This design was run with modified .lib files in place of the original ASAP7 PDK's. Gate delays, capacitances and power were changed (see the excerpt below), so these are not the results of the original ASAP7. The PDK's .lef, .gds and wire RC files are unchanged.

[src/rtl/product_accumulator.sv]
// Sums frames of LEN 4-bit multiplier products into an ACC_W-bit result with valid/ready output.
// Define PRODUCT_ACC_SATURATE_EN to clamp on overflow instead of wrapping.
module product_accumulator #(
  parameter int unsigned ACC_W = 8,
  parameter int unsigned LEN   = 4
) (
  input  logic             i_clk,
  input  logic             i_rst,
  input  logic             i_clr,
  input  logic             i_in_valid,
  output logic             o_in_ready,
  input  logic [3:0]       i_p,
  output logic             o_out_valid,
  input  logic             i_out_ready,
  output logic [ACC_W-1:0] o_sum,
  output logic             o_ovf
);

  typedef enum logic {StAccum, StHold} state_e;

  state_e           r_state;
  state_e           w_state_nxt;
  logic [ACC_W-1:0] r_acc;
  logic [ACC_W-1:0] w_acc_nxt;
  logic [3:0]       r_cnt;
  logic [3:0]       w_cnt_nxt;
  logic             r_ovf;
  logic             w_ovf_nxt;

  logic [ACC_W:0]   w_sum_ext;
  logic             w_carry;
  logic [ACC_W-1:0] w_add;
  logic             w_accept;

  assign o_in_ready  = (r_state == StAccum) && !i_rst;
  assign o_out_valid = (r_state == StHold);
  assign o_sum       = r_acc;
  assign o_ovf       = r_ovf;

  assign w_accept  = i_in_valid && o_in_ready;
  assign w_sum_ext = {1'b0, r_acc} + (ACC_W+1)'(i_p);
  assign w_carry   = w_sum_ext[ACC_W];

`ifdef PRODUCT_ACC_SATURATE_EN
  // Once at all-ones, any nonzero add carries again, so the clamp is self-sustaining.
  assign w_add = w_carry ? {ACC_W{1'b1}} : w_sum_ext[ACC_W-1:0];
`else
  assign w_add = w_sum_ext[ACC_W-1:0];
`endif

  always_comb begin
    w_state_nxt = r_state;
    w_acc_nxt   = r_acc;
    w_cnt_nxt   = r_cnt;
    w_ovf_nxt   = r_ovf;
    if (i_clr) begin
      w_state_nxt = StAccum;
      w_acc_nxt   = '0;
      w_cnt_nxt   = '0;
      w_ovf_nxt   = 1'b0;
    end else begin
      unique case (r_state)
        StAccum: begin
          if (w_accept) begin
            w_acc_nxt = w_add;
            w_cnt_nxt = r_cnt + 4'd1;
            w_ovf_nxt = r_ovf | w_carry;
            if (r_cnt == 4'(LEN - 1)) w_state_nxt = StHold;
          end
        end
        StHold: begin
          if (i_out_ready) begin
            w_state_nxt = StAccum;
            w_acc_nxt   = '0;
            w_cnt_nxt   = '0;
            w_ovf_nxt   = 1'b0;
          end
        end
        default: w_state_nxt = StAccum;
      endcase
    end
  end

  always_ff @(posedge i_clk) begin
    if (i_rst) begin
      r_state <= StAccum;
      r_acc   <= '0;
      r_cnt   <= '0;
      r_ovf   <= 1'b0;
    end else begin
      r_state <= w_state_nxt;
      r_acc   <= w_acc_nxt;
      r_cnt   <= w_cnt_nxt;
      r_ovf   <= w_ovf_nxt;
    end
  end

endmodule

[config.mk]
export PLATFORM = asap7
export DESIGN_NAME = product_accumulator
export DESIGN_NICKNAME = d
export VERILOG_FILES = /design/src/rtl/product_accumulator.sv
export SDC_FILE = /design/constraint.sdc
export NUM_CORES = 1
export LEC_CHECK = 0
export ABC_CLOCK_PERIOD_IN_PS = 520
export BUFFER_PORTS_ARGS = -buffer_cell BUFx2_ASAP7_75t_R
export CELL_PAD_IN_SITES_DETAIL_PLACEMENT = 0
export CELL_PAD_IN_SITES_GLOBAL_PLACEMENT = 1
export CORE_ASPECT_RATIO = 0.5
export CORE_MARGIN = 1.5
export CORE_UTILIZATION = 25
export CORNER = TC
export CTS_BUF_LIST = BUFx16f_ASAP7_75t_R
export DETAILED_ROUTE_END_ITERATION = 10
export GPL_TIMING_DRIVEN = 0
export PLACE_DENSITY = 0.62
export SLEW_MARGIN = 40
export SYNTH_ARGS = -nofsm -noshare
export SYNTH_HDL_FRONTEND = slang
export SYNTH_SLANG_ARGS = --single-unit
export TC_NLDM_LIB_FILES = /design/modified/asap7sc7p5t_AO_RVT_TT_nldm_211120.lib /design/modified/asap7sc7p5t_INVBUF_RVT_TT_nldm_220122.lib /design/modified/asap7sc7p5t_OA_RVT_TT_nldm_211120.lib /design/modified/asap7sc7p5t_SIMPLE_RVT_TT_nldm_211120.lib /design/modified/asap7sc7p5t_SEQ_RVT_TT_nldm_220123.lib
[constraint.sdc]
# times in ps, capacitances in fF
create_clock -name i_clk -period 520 [get_ports i_clk]
set_input_delay 26 -clock i_clk [delete_from_list [all_inputs] [get_ports i_clk]]
set_output_delay 26 -clock i_clk [all_outputs]
set_load 2 [all_outputs]
[asap7_excerpts/config.mk]
# Some lines of asap7/config.mk
# A value set with ?= is a default, which the design's own settings replace.
export DONT_USE_CELLS          = *x1p*_ASAP7* *xp*_ASAP7*
export DONT_USE_CELLS          += SDF* ICG*
export IO_PLACER_H             ?= M4
export IO_PLACER_V             ?= M5
export MIN_ROUTING_LAYER       ?= M2
export MIN_CLK_ROUTING_LAYER   ?= M4
export MAX_ROUTING_LAYER       ?= M7
[asap7_excerpts/tech.lef]
# Some lines of asap7/lef/asap7_tech_1x_201209.lef
LAYER M1
  TYPE ROUTING ;
  DIRECTION VERTICAL ;
  PITCH 0.036 ;
  WIDTH 0.018 ;
END M1
LAYER M2
  TYPE ROUTING ;
  DIRECTION HORIZONTAL ;
  WIDTH 0.018 ;
  PITCH 0.045 0.036 ;
END M2
LAYER M3
  TYPE ROUTING ;
  DIRECTION VERTICAL ;
  PITCH 0.036 ;
  WIDTH 0.018 ;
END M3
LAYER M4
  TYPE ROUTING ;
  DIRECTION HORIZONTAL ;
  PITCH 0.048 ;
  WIDTH 0.024 ;
END M4
LAYER M5
  TYPE ROUTING ;
  DIRECTION VERTICAL ;
  PITCH 0.048 ;
  WIDTH 0.024 ;
END M5
LAYER M6
  TYPE ROUTING ;
  DIRECTION HORIZONTAL ;
  PITCH 0.064 ;
  WIDTH 0.032 ;
END M6
LAYER M7
  TYPE ROUTING ;
  DIRECTION VERTICAL ;
  PITCH 0.064 ;
  WIDTH 0.032 ;
  TYPE ROUTING ;
  DIRECTION VERTICAL ;
END M7
# Some lines of asap7/lef/asap7sc7p5t_28_R_1x_220121a.lef
SITE asap7sc7p5t
  CLASS CORE ;
  SIZE 0.054 BY 0.270 ;
END asap7sc7p5t
[asap7_excerpts/setRC.tcl]
# Some lines of asap7/setRC.tcl
# kohm/um and fF/um, for estimates until the routed wires are extracted.
set_layer_rc -layer M2 -resistance 4.62311E-02 -capacitance 1.84542E-01
set_layer_rc -layer M3 -resistance 3.63251E-02 -capacitance 1.53955E-01
set_layer_rc -layer M4 -resistance 2.03083E-02 -capacitance 1.89434E-01
set_layer_rc -layer M5 -resistance 1.93005E-02 -capacitance 1.71593E-01
set_layer_rc -layer M6 -resistance 1.18619E-02 -capacitance 1.76146E-01
set_layer_rc -layer M7 -resistance 1.25311E-02 -capacitance 1.47030E-01
set_wire_rc -signal -resistance 3.23151E-02 -capacitance 1.73323E-01
set_wire_rc -clock -resistance 5.13971E-02 -capacitance 1.44549E-01
[asap7_excerpts/modified/cells.lib]
/* Modified .lib (not the original ASAP7 values) */
/* Excerpt of the modified library that the flow read. It holds, for a selection of cell families,
   the type with the most total area after synthesis (run 1). Some cells of the worst setup path
   after synthesis (run 1) are included. Delay tables are given for some arcs of that path, cut to
   the rows and columns near its slews and loads. Of an arc's conditions, only those that set its
   delay on the path are kept. The other tables are samples, cut to their first index points. Units
   and nominal conditions, the same in each file, are given once. Other cells, attributes and tables
   are omitted. */
/* /design/modified/asap7sc7p5t_AO_RVT_TT_nldm_211120.lib (modified) */
library (asap7sc7p5t_AO_RVT_TT_nldm_211120) {
  delay_model : table_lookup;
  capacitive_load_unit (1,ff);
  leakage_power_unit : "1pW";
  time_unit : "1ps";
  voltage_unit : "1V";
  input_threshold_pct_fall : 50;
  input_threshold_pct_rise : 50;
  nom_voltage : 0.7;
  output_threshold_pct_fall : 50;
  output_threshold_pct_rise : 50;
  slew_lower_threshold_pct_fall : 10;
  slew_lower_threshold_pct_rise : 10;
  slew_upper_threshold_pct_fall : 90;
  slew_upper_threshold_pct_rise : 90;
  lu_table_template (delay_template_7x7_x1) {
    variable_1 : input_net_transition;
    variable_2 : total_output_net_capacitance;
  }
  cell (AO31x2_ASAP7_75t_R) {
    area : 0.23328;
    leakage_power () {
      value : 375.059;
    }
    pin (Y) {
      direction : output;
      function : "(A1 * A2 * A3) + (B)";
      max_capacitance : 92.16;
      timing () {
        related_pin : "A1";
        timing_sense : positive_unate;
        timing_type : combinational;
        cell_rise (delay_template_7x7_x1) {
          index_1 ("5, 10, 20");
          index_2 ("1.44, 2.88, 5.76");
          values ( \
            "17.2835, 20.3674, 25.7106", \
            "18.4148, 21.4924, 26.8355", \
            "20.9328, 24.007, 29.3428" \
          );
        }
      }
    }
    pin (A1) {
      direction : input;
      capacitance : 1.07433;
    }
    pin (A2) {
      direction : input;
      capacitance : 1.00001;
    }
    pin (A3) {
      direction : input;
      capacitance : 0.990031;
    }
    pin (B) {
      direction : input;
      capacitance : 0.884422;
    }
  }
}
/* /design/modified/asap7sc7p5t_INVBUF_RVT_TT_nldm_220122.lib (modified) */
library (asap7sc7p5t_INVBUF_RVT_TT_nldm_211120) {
  lu_table_template (delay_template_7x7_x1) {
    variable_1 : input_net_transition;
    variable_2 : total_output_net_capacitance;
  }
  power_lut_template (power_template_7x7_x1) {
    variable_1 : input_transition_time;
    variable_2 : total_output_net_capacitance;
  }
  cell (BUFx6f_ASAP7_75t_R) {
    area : 0.1458;
    leakage_power () {
      value : 793.988;
    }
    pin (Y) {
      direction : output;
      function : "A";
      max_capacitance : 184.32;
      timing () {
        related_pin : "A";
        timing_sense : positive_unate;
        timing_type : combinational;
        cell_rise (delay_template_7x7_x1) {
          index_1 ("5, 10");
          index_2 ("2.88, 5.76");
          values ( \
            "14.6889, 17.1104", \
            "16.4199, 18.8364" \
          );
        }
      }
    }
    pin (A) {
      direction : input;
      capacitance : 1.08258;
    }
  }
  cell (INVx1_ASAP7_75t_R) {
    area : 0.04374;
    leakage_power () {
      value : 58.321;
    }
    pin (Y) {
      direction : output;
      function : "!A";
      max_capacitance : 46.08;
      timing () {
        related_pin : "A";
        timing_sense : negative_unate;
        timing_type : combinational;
        cell_rise (delay_template_7x7_x1) {
          index_1 ("5, 10, 20, 40");
          index_2 ("2.88, 5.76, 11.52");
          values ( \
            "11.8374, 20.5015, 37.7652", \
            "13.1578, 21.8409, 39.0955", \
            "16.0851, 24.6677, 41.8318", \
            "21.4594, 30.371, 47.5099" \
          );
        }
      }
      internal_power () {
        related_pin : "A";
        rise_power (power_template_7x7_x1) {
          index_1 ("5, 10");
          index_2 ("0.72, 1.44");
          values ( \
            "0.0875347, 0.089825", \
            "0.0836906, 0.0858514" \
          );
        }
      }
    }
    pin (A) {
      direction : input;
      capacitance : 0.77491;
    }
  }
}
/* /design/modified/asap7sc7p5t_OA_RVT_TT_nldm_211120.lib (modified) */
library (asap7sc7p5t_OA_RVT_TT_nldm_211120) {
  lu_table_template (delay_template_7x7_x1) {
    variable_1 : input_net_transition;
    variable_2 : total_output_net_capacitance;
  }
  power_lut_template (power_template_7x7_x1) {
    variable_1 : input_transition_time;
    variable_2 : total_output_net_capacitance;
  }
  cell (OA211x2_ASAP7_75t_R) {
    area : 0.11664;
    pin (Y) {
      direction : output;
      function : "(A1 * B * C) + (A2 * B * C)";
      max_capacitance : 92.16;
      timing () {
        related_pin : "B";
        timing_sense : positive_unate;
        timing_type : combinational;
        when : "(A1 * A2 * C)";
        cell_fall (delay_template_7x7_x1) {
          index_1 ("10, 20");
          index_2 ("1.44, 2.88, 5.76");
          values ( \
            "45.3075, 50.2801, 58.14", \
            "49.367, 54.3156, 62.2288" \
          );
        }
      }
    }
    pin (A1) {
      direction : input;
      capacitance : 0.527139;
    }
    pin (A2) {
      direction : input;
      capacitance : 0.558261;
    }
    pin (B) {
      direction : input;
      capacitance : 0.425317;
    }
    pin (C) {
      direction : input;
      capacitance : 0.43681;
    }
  }
  cell (OA21x2_ASAP7_75t_R) {
    area : 0.10206;
    leakage_power () {
      value : 364.535;
    }
    pin (Y) {
      direction : output;
      function : "(A1 * B) + (A2 * B)";
      max_capacitance : 92.16;
      internal_power () {
        related_pin : "B";
        when : "(!A1 * A2)";
        rise_power (power_template_7x7_x1) {
          index_1 ("5, 10");
          index_2 ("1.44, 2.88, 5.76");
          values ( \
            "0.176781, 0.185324, 0.193991", \
            "0.173012, 0.181298, 0.190186" \
          );
        }
      }
    }
    pin (A1) {
      direction : input;
      capacitance : 0.599059;
    }
    pin (A2) {
      direction : input;
      capacitance : 0.631682;
    }
    pin (B) {
      direction : input;
      capacitance : 0.618466;
    }
  }
}
/* /design/modified/asap7sc7p5t_SIMPLE_RVT_TT_nldm_211120.lib (modified) */
library (asap7sc7p5t_SIMPLE_RVT_TT_nldm_211120) {
  lu_table_template (delay_template_7x7_x1) {
    variable_1 : input_net_transition;
    variable_2 : total_output_net_capacitance;
  }
  cell (AND3x1_ASAP7_75t_R) {
    area : 0.08748;
    leakage_power () {
      value : 195.474;
    }
    pin (Y) {
      direction : output;
      function : "(A * B * C)";
      max_capacitance : 46.08;
      timing () {
        related_pin : "A";
        timing_sense : positive_unate;
        timing_type : combinational;
        cell_rise (delay_template_7x7_x1) {
          index_1 ("5, 10, 20");
          index_2 ("0.72, 1.44");
          values ( \
            "16.2084, 19.0073", \
            "17.1673, 20.0012", \
            "19.2882, 22.0407" \
          );
        }
      }
    }
    pin (A) {
      direction : input;
      capacitance : 0.560267;
    }
    pin (B) {
      direction : input;
      capacitance : 0.525364;
    }
    pin (C) {
      direction : input;
      capacitance : 0.524675;
    }
  }
  cell (FAx1_ASAP7_75t_R) {
    area : 0.20412;
    pin (CON) {
      direction : output;
      function : "(!A * !B) + (!A * !CI) + (!B * !CI)";
      max_capacitance : 46.08;
      timing () {
        related_pin : "CI";
        timing_sense : negative_unate;
        timing_type : combinational;
        when : "(!A * B)";
        cell_rise (delay_template_7x7_x1) {
          index_1 ("20, 40");
          index_2 ("2.88, 5.76");
          values ( \
            "48.4772, 75.8316", \
            "56.405, 83.5866" \
          );
        }
      }
    }
    pin (SN) {
      direction : output;
      function : "(A * B * !CI) + (A * !B * CI) + (!A * B * CI) + (!A * !B * !CI)";
      max_capacitance : 46.08;
    }
    pin (A) {
      direction : input;
      capacitance : 2.11927;
    }
    pin (B) {
      direction : input;
      capacitance : 2.31618;
    }
    pin (CI) {
      direction : input;
      capacitance : 1.73357;
    }
  }
  cell (MAJx2_ASAP7_75t_R) {
    area : 0.13122;
    leakage_power () {
      value : 234.003;
    }
    pin (Y) {
      direction : output;
      function : "(A * B) + (A * C) + (B * C)";
      max_capacitance : 92.16;
    }
    pin (A) {
      direction : input;
      capacitance : 0.693237;
    }
    pin (B) {
      direction : input;
      capacitance : 1.30814;
    }
    pin (C) {
      direction : input;
      capacitance : 1.11245;
    }
  }
  cell (NAND2x1_ASAP7_75t_R) {
    area : 0.08748;
    leakage_power () {
      value : 155.1;
    }
    pin (Y) {
      direction : output;
      function : "(!A) + (!B)";
      max_capacitance : 46.08;
      timing () {
        related_pin : "A";
        timing_sense : negative_unate;
        timing_type : combinational;
        cell_fall (delay_template_7x7_x1) {
          index_1 ("20, 40");
          index_2 ("1.44, 2.88");
          values ( \
            "14.1922, 18.9947", \
            "17.6138, 23.2277" \
          );
        }
      }
    }
    pin (A) {
      direction : input;
      capacitance : 1.19812;
    }
    pin (B) {
      direction : input;
      capacitance : 1.1983;
    }
  }
  cell (NOR2x1_ASAP7_75t_R) {
    area : 0.08748;
    leakage_power () {
      value : 118.991;
    }
    pin (Y) {
      direction : output;
      function : "(!A * !B)";
      max_capacitance : 46.08;
      timing () {
        related_pin : "A";
        timing_sense : negative_unate;
        timing_type : combinational;
        cell_rise (delay_template_7x7_x1) {
          index_1 ("5, 10");
          index_2 ("0.72, 1.44");
          values ( \
            "12.06, 15.7057", \
            "14.0138, 17.6883" \
          );
        }
      }
    }
    pin (A) {
      direction : input;
      capacitance : 1.30177;
    }
    pin (B) {
      direction : input;
      capacitance : 1.32233;
    }
  }
  cell (OR3x1_ASAP7_75t_R) {
    area : 0.08748;
    leakage_power () {
      value : 109.653;
    }
    pin (Y) {
      direction : output;
      function : "(A) + (B) + (C)";
      max_capacitance : 46.08;
    }
    pin (A) {
      direction : input;
      capacitance : 0.579679;
    }
    pin (B) {
      direction : input;
      capacitance : 0.542001;
    }
    pin (C) {
      direction : input;
      capacitance : 0.542281;
    }
  }
  cell (OR4x1_ASAP7_75t_R) {
    area : 0.10206;
    pin (Y) {
      direction : output;
      function : "(A) + (B) + (C) + (D)";
      max_capacitance : 46.08;
      timing () {
        related_pin : "C";
        timing_sense : positive_unate;
        timing_type : combinational;
        cell_fall (delay_template_7x7_x1) {
          index_1 ("20, 40");
          index_2 ("0.72, 1.44");
          values ( \
            "36.7011, 40.5418", \
            "40.3279, 44.1563" \
          );
        }
      }
    }
    pin (A) {
      direction : input;
      capacitance : 0.584252;
    }
    pin (B) {
      direction : input;
      capacitance : 0.540818;
    }
    pin (C) {
      direction : input;
      capacitance : 0.536821;
    }
    pin (D) {
      direction : input;
      capacitance : 0.555887;
    }
  }
  cell (XNOR2x2_ASAP7_75t_R) {
    area : 0.16038;
    leakage_power () {
      value : 293.306;
    }
    pin (Y) {
      direction : output;
      function : "(A * B) + (!A * !B)";
      max_capacitance : 92.16;
      timing () {
        related_pin : "A";
        timing_sense : positive_unate;
        timing_type : combinational;
        when : "B";
        cell_rise (delay_template_7x7_x1) {
          index_1 ("5, 10");
          index_2 ("1.44, 2.88");
          values ( \
            "20.5566, 24.0258", \
            "21.6404, 25.1092" \
          );
        }
      }
    }
    pin (A) {
      direction : input;
      capacitance : 1.20609;
    }
    pin (B) {
      direction : input;
      capacitance : 1.16603;
    }
  }
}
/* /design/modified/asap7sc7p5t_SEQ_RVT_TT_nldm_220123.lib (modified) */
library (asap7sc7p5t_SEQ_RVT_TT_nldm_220123) {
  lu_table_template (delay_template_7x7) {
    variable_1 : input_net_transition;
    variable_2 : total_output_net_capacitance;
  }
  power_lut_template (passive_power_template_7x1) {
    variable_1 : input_transition_time;
  }
  cell (DFFHQNx1_ASAP7_75t_R) {
    area : 0.2916;
    leakage_power () {
      value : 434.203;
    }
    pin (QN) {
      direction : output;
      function : "IQN";
      max_capacitance : 46.08;
      timing () {
        related_pin : "CLK";
        timing_sense : non_unate;
        timing_type : rising_edge;
        cell_fall (delay_template_7x7) {
          index_1 ("5, 10");
          index_2 ("0.72, 1.44, 2.88");
          values ( \
            "35.8632, 39.997, 46.5665", \
            "37.2369, 41.3695, 47.9396" \
          );
        }
      }
    }
    pin (CLK) {
      direction : input;
      capacitance : 0.455747;
      internal_power () {
        when : "(!D * !QN)";
        fall_power (passive_power_template_7x1) {
          index_1 ("5, 10, 20");
          values ( \
            "0.372994, 0.370763, 0.366929" \
          );
        }
      }
    }
    pin (D) {
      direction : input;
      capacitance : 0.536469;
    }
    ff (IQN,IQNN) {
      clocked_on : "CLK";
      next_state : "!D";
    }
  }
}
(results with the modified .lib)
=== Word level (Yosys, flattened, before mapping) ===
Index checks and enable logic that the tools add are counted.

* Output and inout port bits: 11
* Register bits: 14
* Input port bits: 9
* Word-level logic and storage cells: 29

* Add/subtract/negate cells: 2
* Bitwise logic cells: 2
* Eq/ne operators: 3
* Reductions and logical operators: 5
* Multiplexer cells: 13

{| class="wikitable"
|+ Operators with widths
! operator !! count
|-
| 8-bit 2-to-1 mux || 2
|-
| 8-bit one-hot mux with 2 select lines || 1
|-
| 8-bit by 4-bit adder with 9-bit output || 1
|-
| 4-bit 2-to-1 mux || 2
|-
| 4-bit one-hot mux with 2 select lines || 1
|-
| 1-bit 2-to-1 mux || 5
|-
| 4-bit by 1-bit adder with 4-bit output (second input constant) || 1
|-
| 4-bit by 2-bit equality test with 1-bit output (second input constant) || 1
|-
| 2-bit != test (second input constant) || 2
|-
| 1-bit one-hot mux with 2 select lines || 2
|-
| 1-bit logical AND || 2
|-
| 2-bit AND reduction || 1
|-
| 2-bit OR reduction || 1
|-
| 1-bit zero test || 1
|-
| 1-bit inverter || 1
|-
| 1-bit bitwise OR || 1
|}

=== Depth between registers and ports, before layout ===
Gate-level depths: netlist (run 1).

* Depth in word-level cells: 5
* Mapped depth: 8
* Mapped depth without buffers: 8

=== Worst setup path after synthesis (run 1) ===
Ideal clock, no wire load.

* Kind: register to register
* Start point: reg r_acc[0], in the netlist o_sum[0]
* End point: reg r_acc[7], in the netlist o_sum[7]
* Clock period less this slack: 315.8 ps
* Data required time: 514.1 ps
* Arrival: 309.9 ps
* Slack: 204.2 ps
* Cell stages (with the launch flop): 9
* Path buffers: 0
* Setup time: 5.9 ps
* Path through: DFFHQNx1 INVx1 NAND2x1 FAx1 INVx1 MAJx2 MAJx2 OR4x1 OA211x2

* Cells in the longest elaborated chain, start to end: 3

{| class="wikitable"
|+ RTL lines
! element !! line !! source
|-
| from (decl) || 23 || <nowiki>logic [ACC_W-1:0] r_acc;</nowiki>
|-
| from (signal assigned) || 92 || <nowiki>r_acc <= w_acc_nxt;</nowiki>
|-
| 8-bit by 4-bit adder with 9-bit output || 41 || <nowiki>assign w_sum_ext = {1'b0, r_acc} + (ACC_W+1)'(i_p);</nowiki>
|-
| 8-bit 2-to-1 mux || 64 || <nowiki>if (w_accept) begin</nowiki>
|-
| 8-bit one-hot mux with 2 select lines || 62 || <nowiki>unique case (r_state)</nowiki>
|}

No other way between the ends. The select of a mux whose other input is x is not followed.
A chain may end at the register's enable or synchronous reset.

=== Worst setup path after layout (run 1) ===
Ends and elaborated chain as after synthesis.

=== The excerpt's cells in the synthesized netlist (run 1) ===
{| class="wikitable"
|+ Cells by type
! library cell !! count !! total area (µm²)
|-
| DFFHQNx1 || 14 || 4.082
|-
| OA21x2 || 8 || 0.816
|-
| INVx1 || 15 || 0.656
|-
| AND3x1 || 7 || 0.612
|-
| MAJx2 || 4 || 0.525
|-
| OR3x1 || 6 || 0.525
|-
| AO31x2 || 2 || 0.467
|-
| OA211x2 || 3 || 0.350
|-
| BUFx6f || 2 || 0.292
|-
| NAND2x1 || 3 || 0.262
|-
| NOR2x1 || 3 || 0.262
|-
| FAx1 || 1 || 0.204
|-
| OR4x1 || 2 || 0.204
|-
| XNOR2x2 || 1 || 0.160
|-
| other types (23) || 39 || 4.593
|-
| all cells || 110 || 14.011
|}

=== Worst setup path after synthesis (run 1), arc by arc ===
Ideal clock, no wire load.

* Kind: register to register
* Launch clock arrival: 0.0 ps

{| class="wikitable"
|+ Arc by arc
! library cell !! timing arc !! transitions !! input slew (ps) !! fanout !! output load (fF) !! arc delay (ps)
|-
| DFFHQNx1 || CLK to QN || rise to fall || 0.0 || 1 || 0.77 || 34.8
|-
| INVx1 || A to Y || fall to rise || 15.2 || 5 || 5.35 || 22.1
|-
| NAND2x1 || A to Y || rise to fall || 37.4 || 2 || 2.26 || 20.3
|-
| FAx1 || CI to CON || fall to rise || 22.5 || 3 || 3.05 || 51.1
|-
| INVx1 || A to Y || rise to fall || 87.1 || 1 || 1.11 || 16.3
|-
| MAJx2 || C to Y || fall to fall || 19.0 || 1 || 1.11 || 36.6
|-
| MAJx2 || C to Y || fall to fall || 13.4 || 5 || 3.96 || 42.5
|-
| OR4x1 || C to Y || fall to fall || 24.9 || 2 || 1.35 || 41.0
|-
| OA211x2 || B to Y || fall to fall || 17.5 || 1 || 0.53 || 45.2
|}

* Arrival: 309.9 ps
* Data required time: 514.1 ps
* Slack: 204.2 ps

(results with the modified .lib)
==> results of run 1 <==
critical path, delay by kind of cell (launching register included):
kind	cells	cell delay (ps)
flops	1	37
fa+ha+maj	3	138
compound gates	1	46
simple gates	2	63
buf+inv	2	37
routing by layer:
metal / track usage [%] / wire length [um]
M7: 0 / 0
M6: 0 / 0
M5: 1.28 / 18
M4: 1.17 / 14
M3: 5.92 / 123
M2: 7.35 / 125
final cells by class:
type	count	area [sq um]	area share [%]
flip-flops and latches	14	4.08	23.6
multi-input cells	72	8.28	47.8
well taps	38	1.11	6.40
plain buffers	6	0.787	4.55
repair buffers	17	1.24	7.15
inverters	18	0.860	4.97
clock buffers	3	0.962	5.56
final timing paths:
path / from / endpoint / cells after the start
max: o_sum[0]$_SDFFE_PP0P_ / o_sum[7]$_SDFFE_PP0P_ / 8
min: i_rst / o_ovf$_SDFFE_PP0P_ / 3
max reg2reg: o_sum[0]$_SDFFE_PP0P_ / o_sum[7]$_SDFFE_PP0P_ / 8
min reg2reg: o_ovf$_SDFFE_PP0P_ / o_ovf$_SDFFE_PP0P_ / 1
registers in the layout (all words and copies together), names as in the netlist:
signal / cells
o_sum: 8
r_cnt: 4
o_ovf: 1
o_out_valid: 1
cell families (layout without fill, tap and decap cells):
| group | after synthesis | in the layout | synth area share (%) |
|---|---|---|---|
| AO/OA/AOI/OAI | 29 | 29 | 26.2 |
| buffers and inverters | 24 | 44 | 11.8 |
| adder cells (fa/ha/maj) | 5 | 5 | 5.20 |
| AND/OR/NAND/NOR | 36 | 36 | 25.4 |
| flip-flops | 14 | 14 | 29.1 |
| XOR/XNOR | 2 | 2 | 2.29 |
power by group through the flow:
stage	clock, uW	combinational, uW	sequential (uW)
2_1_floorplan	0	8.99	22.1
3_3_place_gp	0	11.4	22.1
6_report	37.4	11.4	21.7
5_1_grt	39.7	12.0	21.7
3_5_place_dp	0	11.5	22.1
4_1_cts	38.3	11.5	21.7
placed cells by master, fill, tap and decap left out:
cell	instances
OAI21x1	6
AND4x1	1
OR2x2	1
AND3x1	7
OR4x1	2
OA21x2	8
XOR2x2	1
NAND2x1	3
OA31x2	2
AND2x4	1
FAx1	1
INVx1	15
AO31x2	2
DFFHQNx1	14
AO21x1	4
OA22x2	1
OR3x1	6
AO33x2	1
NOR2x2	1
BUFx3	1
BUFx6f	2
INVx4	1
AND3x2	1
BUFx12f	1
OAI22x1	1
INVx2	2
AOI21x1	1
AND5x1	2
MAJx2	4
XNOR2x2	1
NOR3x1	1
AND2x2	5
BUFx2	19
OR5x1	1
NOR2x1	3
NAND3x1	1
BUFx16f	3
OA211x2	3
through the flow:
stage | utilization (%) | hold WS (ps)
final | 32.1 | 23.4
after global routing | 32.1 | 24.3
after CTS | 32.1 | 23.1
after detailed placement | 30.3 | 42.1
after global placement | 30.3 | 42.4
after floorplan | - | 35.0
==> results by group, run 1 <==
Outcome
  • Status: completed

Critical path
  • Setup Crit Path Kind: flip-flop to flip-flop
  • CP Data Required Time: 550 ps
  • Critical path data arrival time: 358 ps
  • Startpoint class of the critical path: flip-flop
  • Worst path slowest cell: FAx1
  • CP cell instances: INVx1 > NAND2x1 > FAx1 > INVx1 > MAJx2 > MAJx2 > OR4x1 > OA211x2
  • Crit. End Element: flip-flop
  • Largest fanout on the critical path: 5
  • CP max stage delay: 56 ps
  • Worst reg2reg setup slack: 192 ps

Run
  • Max-cap violations: 0

Synth
  • Asr flop ratio synth: 0%
  • Synthesized flop and latch total: 14
  • Area contributors post-synth: DFFHQNx1, OA21x2, OAI21x1, INVx1, AND3x1
  • Syn Inst Count: 110
  • Syn Nets: 120
  • Cell Area, Synth: 14.0 sq um
  • Syn avg cell area: 0.127 sq um
  • Yosys warning count: 1
  • Synth Flop Type: DFFHQNx1
  • Yosys top cell by area: DFFHQNx1
  • Yosys cell types: 37
  • Top-count cell post-synth: INVx1
  • Synth top cells by count: INVx1, DFFHQNx1, OA21x2
  • Sequential share of the synthesized area: 29.1%
  • Synth top area share: 29.1%

Final layout
  • Filler instances: 267
  • ANT cells: 0
  • Fin cells: 168
  • Share of cells above drive strength 1: 46.9%
  • Nets@finish: 142
  • Finished Cell Area: 17.3 sq um
  • Synth-to-layout area growth: 23.6%

Placed design
  • Gp weighted congestion: 0.489
  • Setup WS pre-CTS: 194 ps
  • Dpl cells: 165
  • Dpl hpwl: 224 um
  • Dpl cell area: 16.4 sq um
  • I/O Buffers: 17

Global routing
  • Number of global-route vias before repair: 954
  • Total GRT Usage: 3.21%
  • First-pass GRT wire length: 457 um
  • Gr ovfl total: 0
  • Largest net degree at the start of global routing: 11

CTS
  • Post-CTS sizing: 0
  • Post-CTS Setup Repair Bufs: 0
  • Clock Latency Late Sink: 35 ps
  • TritonCTS buffer count: 3
  • CTS tree: built
  • Root buffer cell: BUFx16f
  • H-tree depth: 1
  • Clock slew at reported path FFs: 9 ps
  • Hold_buf cts: 0
  • Sink Count: 14
  • Clock Path Buffers: 2

Timing
  • Slew Limit Fails: 0
  • Setup TNS: 0 ps
  • Crit path time final: 328 ps
  • Final Hold Vio Count: 0
  • Worst Tran Pin Value: 97.2 ps
  • Period utilization: 63.1%
  • Count of final setup violators: 0
  • Post-Route Skew: 0.904 ps
  • Final setup margin: 192 ps
  • RSZ-0062 raised after global routing: no
  • Slew margin rel.: 69.6%
  • Maximum clock rate: 3050 MHz

Pwr
  • Clock power share: 53.1%
  • Reg power frac: 30.7%
  • Pwr dens: 4070 nW/um^2
  • Lkg Pwr: 0.0300 uW
  • Net Sw Power: 19.9 uW
  • Comb pwr share: 16.2%
  • Total power: 70.5 uW
  • P_int: 50.5 uW
  • Peak VDD IR: 1.42 mV
  • Switching share of power: 28.3%

Detailed routing
  • Antenna viol nets, final: 0
  • DRC: 0
  • Detailed Route WL: 281 um
  • Vias after detailed routing: 1,004
  • Via density per instance: 5.98
  • Wirelength per Cell: 1.67 um
  • Iter 0 DRT Violations: 35
  • TritonRoute pass-1 iters: 2

Floorplan
  • I/O pin count: 20
  • Die Ht: 8.29 um
  • Core ar.: 54.0 sq um
  • Horiz. Die Dim: 13.6 um
  • Die area: 113 sq um
  • Cell row count: 19
  • Initial Util: 25.9%

Min path
  • Worst Hold Class: primary input to flip-flop
Power figures use the tool's default switching activity.
==> run 2, diff against run 1 <==
- ABC_CLOCK_PERIOD_IN_PS: 520 -> 287
- PLACE_DENSITY: 0.62 -> 0.64
- clock period: 520 -> 287 ps (I/O delays scaled with it)
(results with the modified .lib)
==> results by group, run 2 (same netlist as run 1, synthesis figures left out) <==
Outcome
  • Status: completed

Final layout
  • Fin cells: 174 (+3.6%)
  • Nets@finish: 148 (+4.2%)
  • Most frequent cells in the layout: BUFx2, INVx1, DFFHQNx1
  • Commonest non-fill, non-tap cell in the layout: BUFx2
  • Filler instances: 280 (+4.9%)
  • ANT cells: 0 (unchanged)
  • Synth-to-layout area growth: 27.9%
  • Max FFs per register: 8 (unchanged)
  • Share of cells above drive strength 1: 50.7% (+3.8 points)

Timing
  • RSZ-0062 raised after global routing: no
  • Worst Tran Pin Value: 81.5 ps (-15.7 ps)
  • Period utilization: 96.7% (+34 points)
  • Slew margin rel.: 74.5% (+4.9 points)
  • Maximum clock rate: 3600 MHz (+18%)
  • Post-Route Skew: 0.707 ps (-0.197 ps)
  • Slew Limit Fails: 0 (unchanged)
  • Final Hold Vio Count: 0 (unchanged)
  • Setup TNS: 0 ps (unchanged)
  • Count of final setup violators: 0 (unchanged)
  • Crit path time final: 278 ps (-50.5 ps)

Detailed routing
  • TritonRoute pass-1 iters: 2 (unchanged)
  • Iter 0 DRT Violations: 16 (-54%)
  • Via density per instance: 6.07 (+1.6%)
  • Detailed Route WL: 299 um (+6.4%)
  • Wire length on M3: 143 um (+16%)
  • Vias after detailed routing: 1,057 (+5.3%)
  • Antenna viol nets, final: 0 (unchanged)
  • DRC: 0 (unchanged)
  • Wirelength per Cell: 1.72 um (+2.7%)
  • WL M4: 13 um (-7.1%)
  • M2 WL: 128 um (+2.4%)

Critical path
  • CP cell instances: INVx2 > NAND2x2 > FAx1 > INVx1 > MAJx2 > MAJx2 > BUFx3 > NOR3x1 > OA211x2
  • Critical path depth in cells: 9 (+1)
  • R2r startpoint: o_sum[0]$_SDFFE_PP0P_
  • Largest fanout on the critical path: 4 (-1)
  • Crit. End Element: flip-flop
  • Worst path slowest cell: DFFHQNx1
  • Worst Path Buf+Inv: 3 (+1)
  • Worst path top cell family by delay: adder cells
  • Cell mode on critical path: MAJx2
  • CP Data Required Time: 311 ps (-239 ps)
  • Crit path launch: o_sum[0]$_SDFFE_PP0P_
  • Worst reg2reg setup slack: 9 ps (-182 ps)
  • Critical path data arrival time: 301 ps (-56 ps)
  • Setup Crit Path Kind: flip-flop to flip-flop
  • Reg2reg path depth: 9 (+1)
  • CP max stage delay: 41 ps (-14 ps)
  • Startpoint class of the critical path: flip-flop
  • RR Endpoint: o_sum[7]$_SDFFE_PP0P_

Global routing
  • Number of global-route vias before repair: 1,000 (+4.8%)
  • First-pass GRT wire length: 475 um (+3.9%)
  • Gr ovfl total: 0 (unchanged)
  • Total GRT Usage: 3.33% (+0.12 points)
  • Largest net degree at the start of global routing: 11 (unchanged)

CTS
  • Clock Latency Late Sink: 34 ps (about the same)
  • Clock Path Buffers: 2 (unchanged)
  • Sink Count: 14 (unchanged)
  • Clock slew at reported path FFs: 9 ps (about the same)
  • H-tree depth: 1 (unchanged)
  • TritonCTS buffer count: 3 (unchanged)
  • CTS tree: built
  • Root buffer cell: BUFx16f
  • Post-CTS sizing: 0 (unchanged)

Min path
  • Worst hold endpoint: o_ovf$_SDFFE_PP0P_
  • WHS Path Cells: 3 (unchanged)
  • Worst Hold Class: primary input to flip-flop
  • Min-Delay Startpoint: i_rst

Pwr
  • Peak VDD IR: 2.74 mV (+93%)
  • Pwr dens: 7220 nW/um^2 (+77%)
  • Lkg Pwr: 0.0324 uW (+8.0%)

Floorplan
  • I/O pin count: 20 (unchanged)
  • Die area: 113 sq um (unchanged)
  • Initial Util: 25.9% (unchanged)
  • Core ar.: 54.0 sq um (unchanged)
  • Horiz. Die Dim: 13.6 um (unchanged)
  • Die Ht: 8.29 um (unchanged)
  • Cell row count: 19 (unchanged)

Placed design
  • I/O Buffers: 17 (unchanged)
  • Dpl cells: 165 (unchanged)
  • Gp weighted congestion: 0.500 (+2.4%)
  • Dpl hpwl: 225 um (+0.63%)

Run
  • Max-cap violations: 0 (unchanged)
[run 2: worst max path at each step]
| stage | to |
|---|---|
| after floorplan | o_sum[7]$_SDFFE_PP0P_ |
| after global placement | o_sum[7]$_SDFFE_PP0P_ |
| after detailed placement | o_sum[7]$_SDFFE_PP0P_ |
| after CTS | o_sum[7]$_SDFFE_PP0P_ |
| after global routing | o_sum[7]$_SDFFE_PP0P_ |
| final | o_sum[7]$_SDFFE_PP0P_ |
[run 2: final cells by class]
class | count | area (sq um) | share of cell area, %
multi-input cells | 72 | 8.34 | 46.5
clock buffers | 3 | 0.962 | 5.37
inverters | 18 | 0.875 | 4.88
well taps | 38 | 1.11 | 6.18
flip-flops and latches | 14 | 4.08 | 22.8
plain buffers | 6 | 0.787 | 4.39
repair buffers | 23 | 1.76 | 9.85
[run 2: timing repair]
action / CTS / global route
pin swaps: 2 / 2
setup buffers: 2 / 4
endpoints found under the setup margin: 3 / 1
hold buffers: 0 / 0
hold endpoints to repair: 0 / 0
[run 2: power breakdown]
group / total [uW] / leakage, uW / internal [uW] / switching [uW]
clock: 68.5 / 0.00298 / 44.8 / 23.8
sequential: 39.3 / 0.00581 / 38.8 / 0.525
combinational: 21.5 / 0.0236 / 8.50 / 13.0
[run 2: worst min-delay path, stage by stage]
cell,delay (ps)
BUFx2,18
OR3x1,16
AOI21x1,6
[run 2: layer usage]
layer / track usage [%] / share of wire, % / vias to the layer above
M5: 1.32 / 4.7 / 0
M4: 1.21 / 4.3 / 16
M3: 6.57 / 48 / 33
M2: 7.16 / 43 / 576
M7: 0 / 0 / -
M6: 0 / 0 / 0
M1: - / - / 432
[run 2: through the flow]
stage	hold slack [ps]	setup slack, ps	utilization, %	power, uW	cell area (sq um)
after detailed placement	42.5	-28.2	30.4	61.0	16.4
after CTS	10.8	4.83	32.5	130	17.6
after floorplan	23.4	-17.0	-	56.3	14.1
after global routing	12.0	1.29	33.2	133	17.9
after global placement	42.0	-28.5	30.4	60.9	16.4
final	10.8	9.42	33.2	129	17.9
==> run 3, diff against run 2 <==
- ABC_AREA: default -> 1
- PLACE_DENSITY: 0.64 -> 0.66
(results with the modified .lib)
==> results by group, run 3 <==
Timing
  • Post-Route Skew: 1.03 ps (+0.322 ps)
  • Smallest hold slack: 14.7 ps (+3.88 ps)
  • Crit path time final: 234 ps (-43.5 ps)
  • Worst Tran Pin Value: 74.0 ps (-7.54 ps)
  • Count of final setup violators: 0 (unchanged)
  • RSZ-0062 raised after global routing: no
  • Slew margin rel.: 76.9% (+2.4 points)
  • Period utilization: 81.6% (-15 points)
  • Maximum clock rate: 4270 MHz (+19%)
  • Setup TNS: 0 ps (unchanged)
  • Final Hold Vio Count: 0 (unchanged)
  • Slew Limit Fails: 0 (unchanged)

Pwr
  • Total power: 124 uW (-3.8%)
  • Peak VDD IR: 3.13 mV (+14%)
  • Lkg Pwr: 0.0260 uW (-20%)
  • Pwr dens: 8000 nW/um^2 (+11%)

Detailed routing
  • Wirelength per Cell: 1.38 um (-20%)
  • Via density per instance: 5.35 (-12%)
  • Detailed Route WL: 226 um (-24%)
  • DRC: 0 (unchanged)
  • Antenna viol nets, final: 0 (unchanged)
  • Iter 0 DRT Violations: 15 (-1)
  • Vias after detailed routing: 878 (-17%)
  • TritonRoute pass-1 iters: 2 (unchanged)

Floorplan
  • I/O pin count: 20 (unchanged)
  • Horiz. Die Dim: 12.9 um (-5.3%)
  • Cell row count: 17 (-2)
  • Die Ht: 7.93 um (-4.4%)
  • Initial Util: 27.0% (+1.0 points)
  • Core ar.: 45.1 sq um (-16%)
  • Die area: 102 sq um (-9.5%)

CTS
  • TritonCTS buffer count: 3 (unchanged)
  • Clock Path Buffers: 2 (unchanged)
  • Clock slew at reported path FFs: 9 ps (about the same)
  • Post-CTS Setup Repair Bufs: 0 (-2)
  • Post-CTS sizing: 0 (unchanged)
  • Root buffer cell: BUFx16f
  • CTS tree: built
  • Hold_buf cts: 0 (unchanged)
  • Sink Count: 14 (unchanged)
  • H-tree depth: 1 (unchanged)
  • Clock Latency Late Sink: 35 ps (about the same)

Critical path
  • Critical path data arrival time: 258 ps (-43 ps)
  • CP Data Required Time: 311 ps (about the same)
  • Largest fanout on the critical path: 4 (unchanged)
  • Crit. End Element: flip-flop
  • Setup Crit Path Kind: flip-flop to flip-flop
  • Startpoint class of the critical path: flip-flop

Synth
  • Syn Inst Count: 107 (-2.7%)
  • Yosys cell types: 22 (-41%)
  • Synth top area share: 33.6% (+4.4 points)
  • Syn Nets: 117 (-2.5%)
  • Synth top cells by count: INVx1, DFFHQNx1, AOI21x1
  • Top-count cell post-synth: INVx1
  • Synth Flop Type: DFFHQNx1
  • Area contributors post-synth: DFFHQNx1, AOI21x1, INVx1, NAND2x1, AND2x2
  • Yosys warning count: 1 (unchanged)
  • Yosys top cell by area: DFFHQNx1
  • Cell Area, Synth: 12.2 sq um (-13%)
  • Asr flop ratio synth: 0% (unchanged)
  • Sequential share of the synthesized area: 33.6% (+4.4 points)
  • Synthesized flop and latch total: 14 (unchanged)
  • Syn avg cell area: 0.114 sq um (-11%)

Final layout
  • ANT cells: 0 (unchanged)
  • Commonest non-fill, non-tap cell in the layout: INVx1
  • Util after Layout: 34.5% (+1.3 points)
  • Filler instances: 238 (-15%)
  • Synth-to-layout area growth: 27.8% (about the same)
  • Nets@finish: 141 (-4.7%)
  • Most frequent cells in the layout: INVx1, BUFx2, DFFHQNx1
  • Share of cells above drive strength 1: 33.1% (-18 points)
  • Max FFs per register: 8 (unchanged)

Global routing
  • Largest net degree at the start of global routing: 9 (-2)
  • Total GRT Usage: 2.91% (-0.42 points)
  • Gr ovfl total: 0 (unchanged)
  • Number of global-route vias before repair: 856 (-14%)
  • First-pass GRT wire length: 375 um (-21%)

Placed design
  • Dpl hpwl: 189 um (-16%)
  • I/O Buffers: 19 (+2)
  • Gp weighted congestion: 0.503 (+0.52%)

Run
  • Max-cap violations: 0 (unchanged)

Min path
  • Worst Hold Class: primary input to flip-flop

Outcome
  • Status: completed
run 3: cell count changes after synthesis, moves of 3 or more:
cell     delta
AND2x2      +4
AOI21x1    +11
INVx1       +9
MAJx2       -4
NAND2x1     +7
OA211x2     -3
OA21x2      -4
OAI21x1     -4
OR3x1       -4
run 3: path summary, 6_finish.rpt:
kind / slack (ps) / end / cells past startpoint / startpoint
hold reg to reg: 42 / o_ovf$_SDFFE_PP0P_ / 1 / o_ovf$_SDFFE_PP0P_
setup reg to reg: 53 / o_ovf$_SDFFE_PP0P_ / 10 / o_sum[0]$_SDFFE_PP0P_
hold / removal: 15 / o_ovf$_SDFFE_PP0P_ / 3 / i_out_ready
setup / recovery: 53 / o_ovf$_SDFFE_PP0P_ / 10 / o_sum[0]$_SDFFE_PP0P_
run 3: logic make-up (layout without fill, tap and decap cells):
| logic type | count (synthesis) | count (layout) | share of synthesized area (%) |
|---|---|---|---|
| adders and majority gates | 1 | 1 | 1.68 |
| AOI/OAI and AO/OA | 26 | 26 | 24.2 |
| and+or+nand+nor | 35 | 35 | 25.9 |
| xor gates and xnor gates | 2 | 2 | 2.76 |
| DFF | 14 | 14 | 33.6 |
| buffers and inverters | 29 | 52 | 11.9 |
run 3: area by class of cell:
| cell class | count | area (sq um) | share of cell area [%] |
|---|---|---|---|
| Buffer | 1 | 0.146 | 0.938 |
| Clock inverter | 1 | 0.0437 | 0.281 |
| Clock buffer | 3 | 0.962 | 6.19 |
| Timing Repair Buffer | 19 | 1.39 | 8.91 |
| Sequential cell | 14 | 4.08 | 26.3 |
| Tap cell | 34 | 0.991 | 6.38 |
| Inverter | 28 | 1.30 | 8.35 |
| Multi-Input combinational cell | 64 | 6.63 | 42.7 |
run 3: critical path: stages, from the launching register on:
cell      delay, ps
DFFHQNx1         37
INVx1            17
NAND2x1          20
FAx1             32
INVx1            16
AOI21x1          15
INVx1             8
AOI21x1          20
AND4x1           34
NAND2x1          14
AOI21x1          11
run 3: layer usage:
layer / vias up / routed length [um] / share of wire [%] / track usage [%]
M1: 375 / - / - / -
M2: 451 / 103 / 46 / 6.37
M3: 35 / 91 / 40 / 5.18
M4: 17 / 9 / 4.0 / 1.09
M5: 0 / 21 / 9.3 / 1.64
M6: 0 / 0 / 0 / 0
M7: - / 0 / 0 / 0
run 3: power breakdown:
group	internal, uW	switching [uW]	total, uW
clock	45.2	24.3	69.6
sequential	38.7	0.702	39.5
combinational	5.17	10.2	15.4
total	89.1	35.2	124
run 3: metrics by stage:
stage | cell area [sq um] | worst slack (ps) | std cells
floorplan | 12.2 | 56.0 | 107
global placement | 14.5 | 46.8 | 160
detailed placement | 14.5 | 46.4 | 160
CTS | 15.5 | 50.2 | 164
global route | 15.5 | 37.8 | 164
finish | 15.5 | 52.9 | 164
